`src/rtl/cipher_pkg.sv`:
```
// Shared constants and encodings for the receive-side block assembler.
package cipher_pkg;
   localparam int BYTE_W = 8;
   localparam int BLK_W  = 64;

   typedef enum logic {FILL, FULL} asm_state_t;

   localparam logic MODE_ENCRYPT = 1'b1;
   localparam logic MODE_DECRYPT = 1'b0;
endpackage

```
`src/rtl/byte_shift_reg.sv`:
```
// Shift-in register of N lanes of W bits; new data enters lane 0 (LSBs) and
// older bytes move toward the MSB end.
module byte_shift_reg #(
   parameter int W = 8,
   parameter int N = 8
) (
   input  logic           clk,
   input  logic           n_reset,
   input  logic           clr,
   input  logic           load,
   input  logic [W-1:0]   din,
   output logic [W*N-1:0] dout
);
   for (genvar gi = 0; gi < N; gi++) begin : g_lane
      logic [W-1:0] src;
      logic [W-1:0] lane_reg;

      if (gi == 0) begin : g_head
         assign src = din;
      end else begin : g_tail
         assign src = dout[(gi-1)*W +: W];
      end

      always_ff @(posedge clk or negedge n_reset) begin
         if (!n_reset)
            lane_reg <= '0;
         else if (clr)
            lane_reg <= '0;
         else if (load)
            lane_reg <= src;
      end

      assign dout[gi*W +: W] = lane_reg;
   end
endmodule

```
`src/rtl/rx_block_assembler.sv`:
```
// Packs MCU-strobed Rx FIFO bytes MSB-first into cipher blocks and hands each
// completed block, with the mode captured at its first byte, to the cipher core.
module rx_block_assembler #(
   parameter int BYTE_W        = 8,
   parameter int BYTES_PER_BLK = 8
) (
   input  logic                            clk,
   input  logic                            n_reset,
   input  logic                            read_fifo,
   input  logic [BYTE_W-1:0]               rx_data,
   input  logic                            is_encrypt,
   input  logic                            clear,
   output logic                            accepted,
   output logic                            blk_valid,
   output logic [BYTE_W*BYTES_PER_BLK-1:0] blk_data,
   output logic                            blk_encrypt,
   input  logic                            blk_ready,
   output logic [3:0]                      byte_cnt
);
   import cipher_pkg::*;

   asm_state_t                        state_reg;
   logic                              mode_reg;
   logic [BYTE_W*BYTES_PER_BLK-1:0]   asm_data;
   logic                              shift_en;
   logic                              slot_free;

   assign shift_en  = (state_reg == FILL) && read_fifo && !clear;
   assign slot_free = !blk_valid || blk_ready;

   byte_shift_reg #(.W(BYTE_W), .N(BYTES_PER_BLK)) u_asm (
      .clk     (clk),
      .n_reset (n_reset),
      .clr     (clear),
      .load    (shift_en),
      .din     (rx_data),
      .dout    (asm_data)
   );

   always_ff @(posedge clk or negedge n_reset) begin
      if (!n_reset) begin
         state_reg   <= FILL;
         mode_reg    <= MODE_DECRYPT;
         byte_cnt    <= 4'd0;
         accepted    <= 1'b0;
         blk_valid   <= 1'b0;
         blk_data    <= '0;
         blk_encrypt <= 1'b0;
      end else if (clear) begin
         state_reg <= FILL;
         byte_cnt  <= 4'd0;
         accepted  <= 1'b0;
         blk_valid <= 1'b0;
      end else begin
         accepted <= shift_en;
         case (state_reg)
            FILL: begin
               if (read_fifo) begin
                  byte_cnt <= byte_cnt + 4'd1;
                  if (byte_cnt == 4'd0)
                     mode_reg <= is_encrypt;
                  if (byte_cnt == 4'(BYTES_PER_BLK - 1))
                     state_reg <= FULL;
               end
               if (blk_valid && blk_ready)
                  blk_valid <= 1'b0;
            end
            FULL: begin
               // A consumed slot is refilled at the same edge, so valid never gaps.
               if (slot_free) begin
                  blk_data    <= asm_data;
                  blk_encrypt <= mode_reg;
                  blk_valid   <= 1'b1;
                  byte_cnt    <= 4'd0;
                  state_reg   <= FILL;
               end
            end
            default: state_reg <= FILL;
         endcase
      end
   end
endmodule

```
`config.mk`:
```
export PLATFORM = ihp-sg13g2
export DESIGN_NAME = rx_block_assembler
export DESIGN_NICKNAME = d
export VERILOG_FILES = /design/src/rtl/cipher_pkg.sv /design/src/rtl/byte_shift_reg.sv /design/src/rtl/rx_block_assembler.sv
export SDC_FILE = /design/constraint.sdc
export NUM_CORES = 1
export LEC_CHECK = 0
export ABC_CLOCK_PERIOD_IN_PS = 1600
export BUFFER_PORTS_ARGS = -buffer_cell sg13g2_buf_2
export CORE_MARGIN = 20
export CORE_UTILIZATION = 58
export CTS_CLUSTER_SIZE = 8
export DETAILED_ROUTE_END_ITERATION = 8
export PLACE_DENSITY = 0.88
export SLEW_MARGIN = 10
export SYNTH_ARGS = -nofsm -noshare
export SYNTH_HDL_FRONTEND = slang
export SYNTH_SLANG_ARGS = --single-unit
```
`constraint.sdc`:
```
create_clock -name clk -period 1.6 [get_ports clk]
set_input_delay 0.08 -clock clk [delete_from_list [all_inputs] [get_ports clk]]
set_output_delay 0.08 -clock clk [all_outputs]
set_load 0.02 [all_outputs]
```
==> results of run 1 <==
cell type report:
| type | count | area, um^2 | share of cell area |
|---|---|---|---|
| inverter | 2 | 10.9 | 0.000878 |
| clock inverter | 9 | 49.0 | 0.00395 |
| multi-input combinational | 225 | 3270 | 0.264 |
| clock buffer | 49 | 856 | 0.0691 |
| timing repair buffer | 162 | 1500 | 0.121 |
| sequential | 137 | 6710 | 0.542 |
routing by layer:
metal,global-route usage,vias up
Metal2,0.199,1585
Metal3,0.119,46
Metal1,-,1842
Metal5,0,-
Metal4,0.00206,5
kinds of logic (layout without fill, tap and decap cells):
| logic type | count (synthesis) | after routing | synth area share |
|---|---|---|---|
| mux | 130 | 130 | 0.224 |
| flops | 137 | 137 | 0.636 |
| simple gates | 89 | 89 | 0.0794 |
| compound gates | 6 | 6 | 0.00601 |
| buf+inv | 27 | 222 | 0.0548 |
synthesized netlist by cell type, types with 5 or more instances:
cell,instances
buf_1,8
mux2_2,5
buf_16,7
dfrbpq_1,137
buf_8,7
mux2_1,125
nor2b_1,67
final timing paths:
path	cells past startpoint	slack, ns	endpoint	from
max	5	0.27	u_asm.g_lane[0].lane_reg[7]$_DFFE_PN0P_	state_reg$_DFF_PN0_
min	3	0.21	u_asm.g_lane[0].lane_reg[4]$_DFFE_PN0P_	rx_data[4]
max reg2reg	5	0.27	u_asm.g_lane[0].lane_reg[7]$_DFFE_PN0P_	state_reg$_DFF_PN0_
min reg2reg	1	0.32	blk_data[34]$_DFFE_PN0P_	blk_data[34]$_DFFE_PN0P_
max in group asynchronous	5	0.73	blk_data[44]$_DFFE_PN0P_	n_reset
min in group asynchronous	2	0.27	blk_data[1]$_DFFE_PN0P_	n_reset
through the flow:
| step | std cells | util |
|---|---|---|
| finish | 584 | 0.717 |
| global route | 584 | 0.717 |
| CTS | 584 | 0.717 |
| detailed placement | 511 | 0.651 |
| global placement | 510 | 0.650 |
| floorplan | 389 | - |
report_power, final:
group / switching, mW / total (mW) / internal [mW]
Combinational: 0.114 / 0.241 / 0.128
Sequential: 0.0242 / 4.71 / 4.68
Clock: 0.970 / 2.47 / 1.50
worst max-delay path, cell delays in order, from the launching register on:
cell,delay (ns)
dfrbpq_1,0.19
nand2b_2,0.12
nor2_2,0.07
buf_1,0.22
mux2_2,0.23
dlygate4sd3_1,0.39
what timing repair did:
| action | 4_1_cts | 5_1_grt |
|---|---|---|
| endpoints found under the setup margin | 0 | 0 |
| hold buffers | 15 | 0 |
| setup buffers | 0 | 0 |
| endpoints found under the hold margin | 19 | 0 |
==> impl_metrics.tcl, run 1 <==
set metrics [dict create \
    outcome "finished, violations left" \
    violations "max-fanout violations" \
    drc 0 \
    synth-seq-cells 137 \
    grt_pass1_wl_um 27200 \
    syn-instance-count 389 \
    seq_area_frac_synth 0.636 \
    htreeDepth 5 \
    tns_ns 0 \
    tapCellCount 0 \
    wl_metal2_um 9320 \
    syn-num-nets 403 \
    avgViaCountPerCell 5.96 \
    min_path_type "in2reg" \
    critical_path_class "reg2reg" \
    die_w_um 175 \
    drt_pass1_iterations 4 \
    dr_wl_metal3_um 7580 \
    drive_above_1_share 0.250 \
    cts_tree "done" \
    dieArea_mm2 0.0306 \
    start_util 0.611 \
    synth_area_leader_cell "dfrbpq_1" \
    slew_violations 0 \
    max_cap_viol_count 0 \
    ir_drop_mv 10.8 \
    fillCellCount 677 \
    die_h_um 175 \
    grt_antenna_before_repair 0 \
    portBuffers 84 \
    ios 85 \
    syn_area_mm2 0.0106 \
    finalClockSkew_ns 0.00999 \
    worst_pin_slew_ns 0.259 \
    setup_viol 0 \
    clk_path_buf_depth 3 \
    routed_wirelength_um 17200 \
    grt_pass1_vias 3812 \
    syn2layout_area_growth_pct 17.4 \
    ant_nets 0 \
    power_leakage_nw 406 \
    grt_max_degree 17 \
    ys_types 25 \
    hold_violations 0 \
    path_max_fanout 7 \
    avgSynthCellArea_um2 27.1 \
    highest_layer "Metal5" \
    crit_required_ns 1.90 \
    overflow 0 \
    end_kind "flop" \
    cts_resized 0 \
    ys.flop_type "dfrbpq_1" \
    cts_inserted_buffers 49 \
    gp_congestion 0.528 \
    fin_crit_ns 1.33 \
    yosysTopAreaCellShare 0.636 \
    pre_cts_ws_ns 0.350 \
    final.period_utilization 0.834 \
    max_freq_ghz 0.749 \
    clock-sinks 137 \
    metal4_length_um 268 \
    slew_headroom 0.897 \
    layout_common_cells "dfrbpq_1, mux2_1, buf_2" \
    num_rows 34 \
    rsz0062_at_grt "no" \
    diodes 0 \
    netlist_top_cells_area "dfrbpq_1, mux2_1, nor2b_1" \
    fanout_violations 1 \
    fp.coreArea_mm2 0.0173 \
    drt_iter0_markers 98 \
    cts.clk_slew.worst_paths_ns 0.04 \
    critPathArrivalTime_ns 1.64 \
    nets 591 \
    synth.yosys.warnings 1 \
    cts_root_buf "buf_4" \
    design_area_mm2 0.0124 \
    power_mw 7.42 \
    setup_ws_ns 0.266 \
    dp_hpwl_um 12400 \
    startpoint_type "flop" \
    p_per_area_mw_per_mm2 599 \
    placed_area_mm2 0.0112 \
    timing.hold.ws_ns 0.207 \
    layout_commonest_cell "dfrbpq_1" \
    clock_latency_ns 0.42 \
    wire_per_inst_um 29.4 \
    grt_usage 0.0775 \
    vias 3478 \
]
No activity file was read; power rests on OpenSTA's default activity.
==> run 2, diff against run 1 <==
ABC_CLOCK_PERIOD_IN_PS = 1400   (was 1600)
CORE_UTILIZATION = 57   (was 58)
PLACE_DENSITY = 0.87   (was 0.88)
clock period = 1.4 ns   (was 1.6 ns; I/O delays follow)
==> run 2 against run 1 <==
  * The run still ends with max-fanout violations unresolved
  * Worst hold slack worse by 0.016 ns
  * Critical path depth fell by 1
  * Cell count up 0.17%
  * Largest cell class unchanged
  * Critical path type unchanged
  * Register-to-register slack worse by 0.13 ns
==> impl_metrics.tcl, run 2 (synthesis gave the netlist of run 1 again) <==
set metrics [dict create \
    layout_common_cells "dfrbpq_1, mux2_1, buf_2" \
    max_cap_viol_count 0 \
    end_kind "flop" \
    power_leakage_nw 443 \
    gp_congestion 0.515 \
    final.period_utilization 0.905 \
    grt_pass1_wl_um 26200 \
    p_per_area_mw_per_mm2 683 \
    critical_path_class "reg2reg" \
    r2r_setup_slack_ns 0.13 \
    ant_nets 0 \
    r2r_cells 4 \
    finalClockSkew_ns 0.0118 \
    cts_root_buf "buf_4" \
    hold_depth 3 \
    path_max_fanout 8 \
    setup_viol 0 \
    layout_commonest_cell "dfrbpq_1" \
    portBuffers 84 \
    grt_pass1_vias 3845 \
    clock_latency_ns 0.43 \
    cts.clk_slew.worst_paths_ns 0.04 \
    dieArea_mm2 0.0310 \
    nets 592 \
    worst_pin_slew_ns 0.233 \
    clk_path_buf_depth 3 \
    ir_drop_mv 9.22 \
    drc 0 \
    tns_ns 0 \
    startpoint_type "flop" \
    min_path_type "in2reg" \
    critPathArrivalTime_ns 1.57 \
    slew_violations 0 \
    crit_required_ns 1.71 \
    drt_iter0_markers 112 \
    fp.coreArea_mm2 0.0180 \
    ios 85 \
    cts_tree "done" \
    die_h_um 176 \
    cts_inserted_buffers 49 \
    fillCellCount 765 \
    fanout_violations 1 \
    outcome "finished, violations left" \
    overflow 0 \
    drive_above_1_share 0.251 \
    routed_wirelength_um 16600 \
    grt_max_degree 17 \
    max_freq_ghz 0.789 \
    wire_per_inst_um 28.4 \
    diodes 0 \
    syn2layout_area_growth_pct 17.3 \
    slew_headroom 0.907 \
    drt_pass1_iterations 4 \
    violations "max-fanout violations" \
    cts_resized 0 \
    clock-sinks 137 \
    vias 3416 \
    avgViaCountPerCell 5.84 \
    htreeDepth 5 \
    grt_usage 0.0738 \
    tapCellCount 0 \
    post-cts-setup-buffers 0 \
    pre_cts_ws_ns 0.238 \
    grt_antenna_before_repair 0 \
    fin_crit_ns 1.27 \
    dp_hpwl_um 12100 \
    rsz0062_at_grt "no" \
    die_w_um 176 \
    start_util 0.588 \
    num_rows 35 \
    setup_ws_ns 0.132 \
    hold_violations 0 \
]
-- run 2: cell type report --
type | count | area, um^2 | share of cell area
Clock buffer | 49 | 856 | 0.0691
Clock inverter | 9 | 49.0 | 0.00395
Inverter | 2 | 10.9 | 0.000879
Multi-Input combinational cell | 225 | 3270 | 0.264
Sequential cell | 137 | 6710 | 0.542
Timing Repair Buffer | 163 | 1490 | 0.121
-- run 2: where the power goes --
part,internal (mW),switching (mW)
Combinational,0.141,0.126
Sequential,5.35,0.0284
Clock,1.71,1.10
Total,7.21,1.25
-- run 2: path summary, 6_finish.rpt --
kind | startpoint | to
setup / recovery | byte_cnt[0]$_DFFE_PN0P_ | mode_reg$_DFFE_PN0P_
hold / removal | rx_data[2] | u_asm.g_lane[0].lane_reg[2]$_DFFE_PN0P_
setup reg to reg | byte_cnt[0]$_DFFE_PN0P_ | mode_reg$_DFFE_PN0P_
hold reg to reg | blk_data[59]$_DFFE_PN0P_ | blk_data[59]$_DFFE_PN0P_
max in group asynchronous | n_reset | blk_data[55]$_DFFE_PN0P_
min in group asynchronous | n_reset | u_asm.g_lane[0].lane_reg[2]$_DFFE_PN0P_
-- run 2: layer usage --
metal | vias to the layer above | wire [um] | part of all wire | track usage
Metal5 | - | 0 | 0 | 0
Metal4 | 0 | 100 | 0.0060 | 0
Metal3 | 20 | 7330 | 0.44 | 0.114
Metal2 | 1556 | 9170 | 0.55 | 0.190
Metal1 | 1840 | - | - | -
-- run 2: timing repair --
item	4_1_cts	5_1_grt
endpoints found under the hold margin	18	0
hold buffers	16	0
setup endpoints to repair	0	0
-- run 2: per-stage QoR --
stage	instances	util	instance area (um^2)	hold WS, ns	total power [mW]
final	585	0.689	12400	0.190	8.46
after global routing	585	0.689	12400	0.171	8.70
after CTS	585	0.689	12400	0.178	8.48
after detailed placement	511	0.625	11200	0.259	5.68
after global placement	511	0.625	11200	0.259	5.67
after floorplan	389	-	10600	0.167	5.60
-- run 2: worst max-delay path, stage by stage, from the launching register on --
cell and delay, ns:
dfrbpq_1 0.25, or4_1 0.23, nor3_1 0.11, mux2_1 0.19, dlygate4sd3_1 0.37
==> run 3, diff against run 2 <==
RECOVER_POWER = 100   (was default)
==> run 3 against run 2 <==
  * The run still ends with max-fanout violations unresolved
  * Routed wire length shrank 0.26%
  * Cell count unchanged
  * Design area is 1.2% lower
  * Clock-buffer cell count is the same
  * Clock power is essentially flat
  * Largest cell class unchanged
  * Largest power group unchanged
==> impl_metrics.tcl, run 3 (synthesis gave the netlist of run 1 again) <==
set metrics [dict create \
    cts_resized 0 \
    final_util 0.681 \
    worst_r2r_endpoint "mode_reg$_DFFE_PN0P_" \
    syn2layout_area_growth_pct 15.9 \
    post-cts-setup-buffers 0 \
    grt_antenna_before_repair 0 \
    ir_drop_mv 9.22 \
    rsz0062_at_grt "no" \
    gp_congestion 0.515 \
    critPathArrivalTime_ns 1.57 \
    tns_ns 0 \
    finalClockSkew_ns 0.0101 \
    r2r_setup_slack_ns 0.13 \
    die_w_um 176 \
    p_per_area_mw_per_mm2 690 \
    layout_commonest_cell "dfrbpq_1" \
    htreeDepth 5 \
    nets 592 \
    cts_inserted_buffers 49 \
    final_cells 585 \
    portBuffers 84 \
    max_freq_ghz 0.790 \
    drt_iter0_markers 114 \
    grt_pass1_vias 3845 \
    wire_per_inst_um 28.3 \
    r2r-start "byte_cnt[0]$_DFFE_PN0P_" \
    max_stage_delay_ns 0.37 \
    dp_hpwl_um 12100 \
    setup_viol 0 \
    power_leakage_nw 442 \
    intPower_mw 7.20 \
    ios 85 \
    grt_max_degree 17 \
    dp_cells 511 \
    clock-sinks 137 \
    cts_root_buf "buf_4" \
    power_mw 8.45 \
    drt_pass1_iterations 4 \
    start_util 0.588 \
    slew_violations 0 \
    hold_depth 3 \
    overflow 0 \
    sequentialPowerShare 0.637 \
    worst_hold_path.endpoint "u_asm.g_lane[0].lane_reg[6]$_DFFE_PN0P_" \
    clock_power_share 0.332 \
    final.period_utilization 0.904 \
    diodes 0 \
    min_path_type "in2reg" \
    startpoint_type "flop" \
    clock_latency_ns 0.43 \
    layout_common_cells "dfrbpq_1, buf_1, mux2_1" \
    vias 3461 \
    ant_nets 0 \
    hp-start "rx_data[6]" \
    fin_crit_ns 1.27 \
    slew_headroom 0.901 \
    max_cap_viol_count 0 \
    avgViaCountPerCell 5.92 \
    path_max_fanout 8 \
    worst-path-buf-inv 1 \
    dieArea_mm2 0.0310 \
    cp_top_family "buffers and inverters" \
    drc 0 \
    r2r_cells 4 \
    power_frac_comb 0.031 \
    cp_slowest_cell "dlygate4sd3_1" \
    num_rows 35 \
    fanout_violations 1 \
    outcome "finished, violations left" \
    fp.coreArea_mm2 0.0180 \
    critical_path_class "reg2reg" \
    cts.clk_slew.worst_paths_ns 0.04 \
    hold_violations 0 \
    routed_wirelength_um 16600 \
    end_kind "flop" \
    sw_frac_of_total 0.147 \
    grt_pass1_wl_um 26200 \
    violations "max-fanout violations" \
    drive_above_1_share 0.113 \
    worst_pin_slew_ns 0.248 \
    tapCellCount 0 \
    grt_usage 0.0738 \
    crit_required_ns 1.71 \
    die_h_um 176 \
    power.net_switching_mw 1.25 \
    worstPathCellList "or4_1 -> nor3_1 -> mux2_1 -> dlygate4sd3_1" \
    clk_path_buf_depth 3 \
    cts_tree "done" \
]
==> run 3: cell count changes in the layout (fill, tap and decap cells not counted) <==
cell / previous run / this run
nor2_2: 1 / 0
nor2_1: 2 / 3
buf_2: 91 / 11
buf_1: 56 / 136
==> run 3: worst reg2reg max path: stages (launching register included) <==
cell and delay [ns]:
dfrbpq_1 0.24, or4_1 0.23, nor3_1 0.12, mux2_1 0.19
dlygate4sd3_1 0.37
==> run 3: worst max path at each step <==
stage	from	endpoint	slack (ns)	depth (start not counted)
4_1_cts	byte_cnt[0]$_DFFE_PN0P_	mode_reg$_DFFE_PN0P_	0.16	4
5_1_grt	byte_cnt[0]$_DFFE_PN0P_	mode_reg$_DFFE_PN0P_	0.07	4
3_3_place_gp	blk_valid$_DFFE_PN0P_	blk_data[1]$_DFFE_PN0P_	0.29	5
2_1_floorplan	state_reg$_DFF_PN0_	u_asm.g_lane[1].lane_reg[0]$_DFFE_PN0P_	0.44	6
3_5_place_dp	blk_valid$_DFFE_PN0P_	blk_data[3]$_DFFE_PN0P_	0.24	5
6_report	byte_cnt[0]$_DFFE_PN0P_	mode_reg$_DFFE_PN0P_	0.13	4
==> run 3: power by group through the flow <==
stage / sequential, mW / combinational (mW) / clock [mW]
2_1_floorplan: 5.44 / 0.165 / 0
3_3_place_gp: 5.44 / 0.230 / 0
3_5_place_dp: 5.44 / 0.238 / 0
4_1_cts: 5.38 / 0.268 / 2.84
5_1_grt: 5.38 / 0.284 / 3.03
6_report: 5.38 / 0.262 / 2.81
==> run 3: area by class of cell <==
cell class | count | area [um^2]
Inverter | 2 | 10.9
Fill cell | 797 | 5730
Clock inverter | 9 | 49.0
Timing Repair Buffer | 163 | 1350
Clock buffer | 49 | 856
Sequential cell | 137 | 6710
Multi-Input combinational cell | 225 | 3270
==> run 3: per-stage QoR <==
step           instance area, um^2  setup WS [ns]  hold WS (ns)
3_3_place_gp                 11200          0.286         0.259
5_1_grt                      12200         0.0694         0.171
4_1_cts                      12400          0.157         0.178
3_5_place_dp                 11200          0.238         0.259
6_report                     12200          0.134         0.192
2_1_floorplan                10600          0.439         0.167
==> run 3: timing repair <==
action                                 CTS  global route
endpoints found under the hold margin   18             0
setup endpoints to repair                0             0
hold buffers                            16             0
==> run 3: layer usage <==
| layer | routed length [um] | track usage | vias up |
|---|---|---|---|
| Metal4 | 101 | 0 | 0 |
| Metal5 | 0 | 0 | - |
| Metal2 | 9100 | 0.190 | 1590 |
| Metal1 | - | - | 1843 |
| Metal3 | 7360 | 0.114 | 28 |
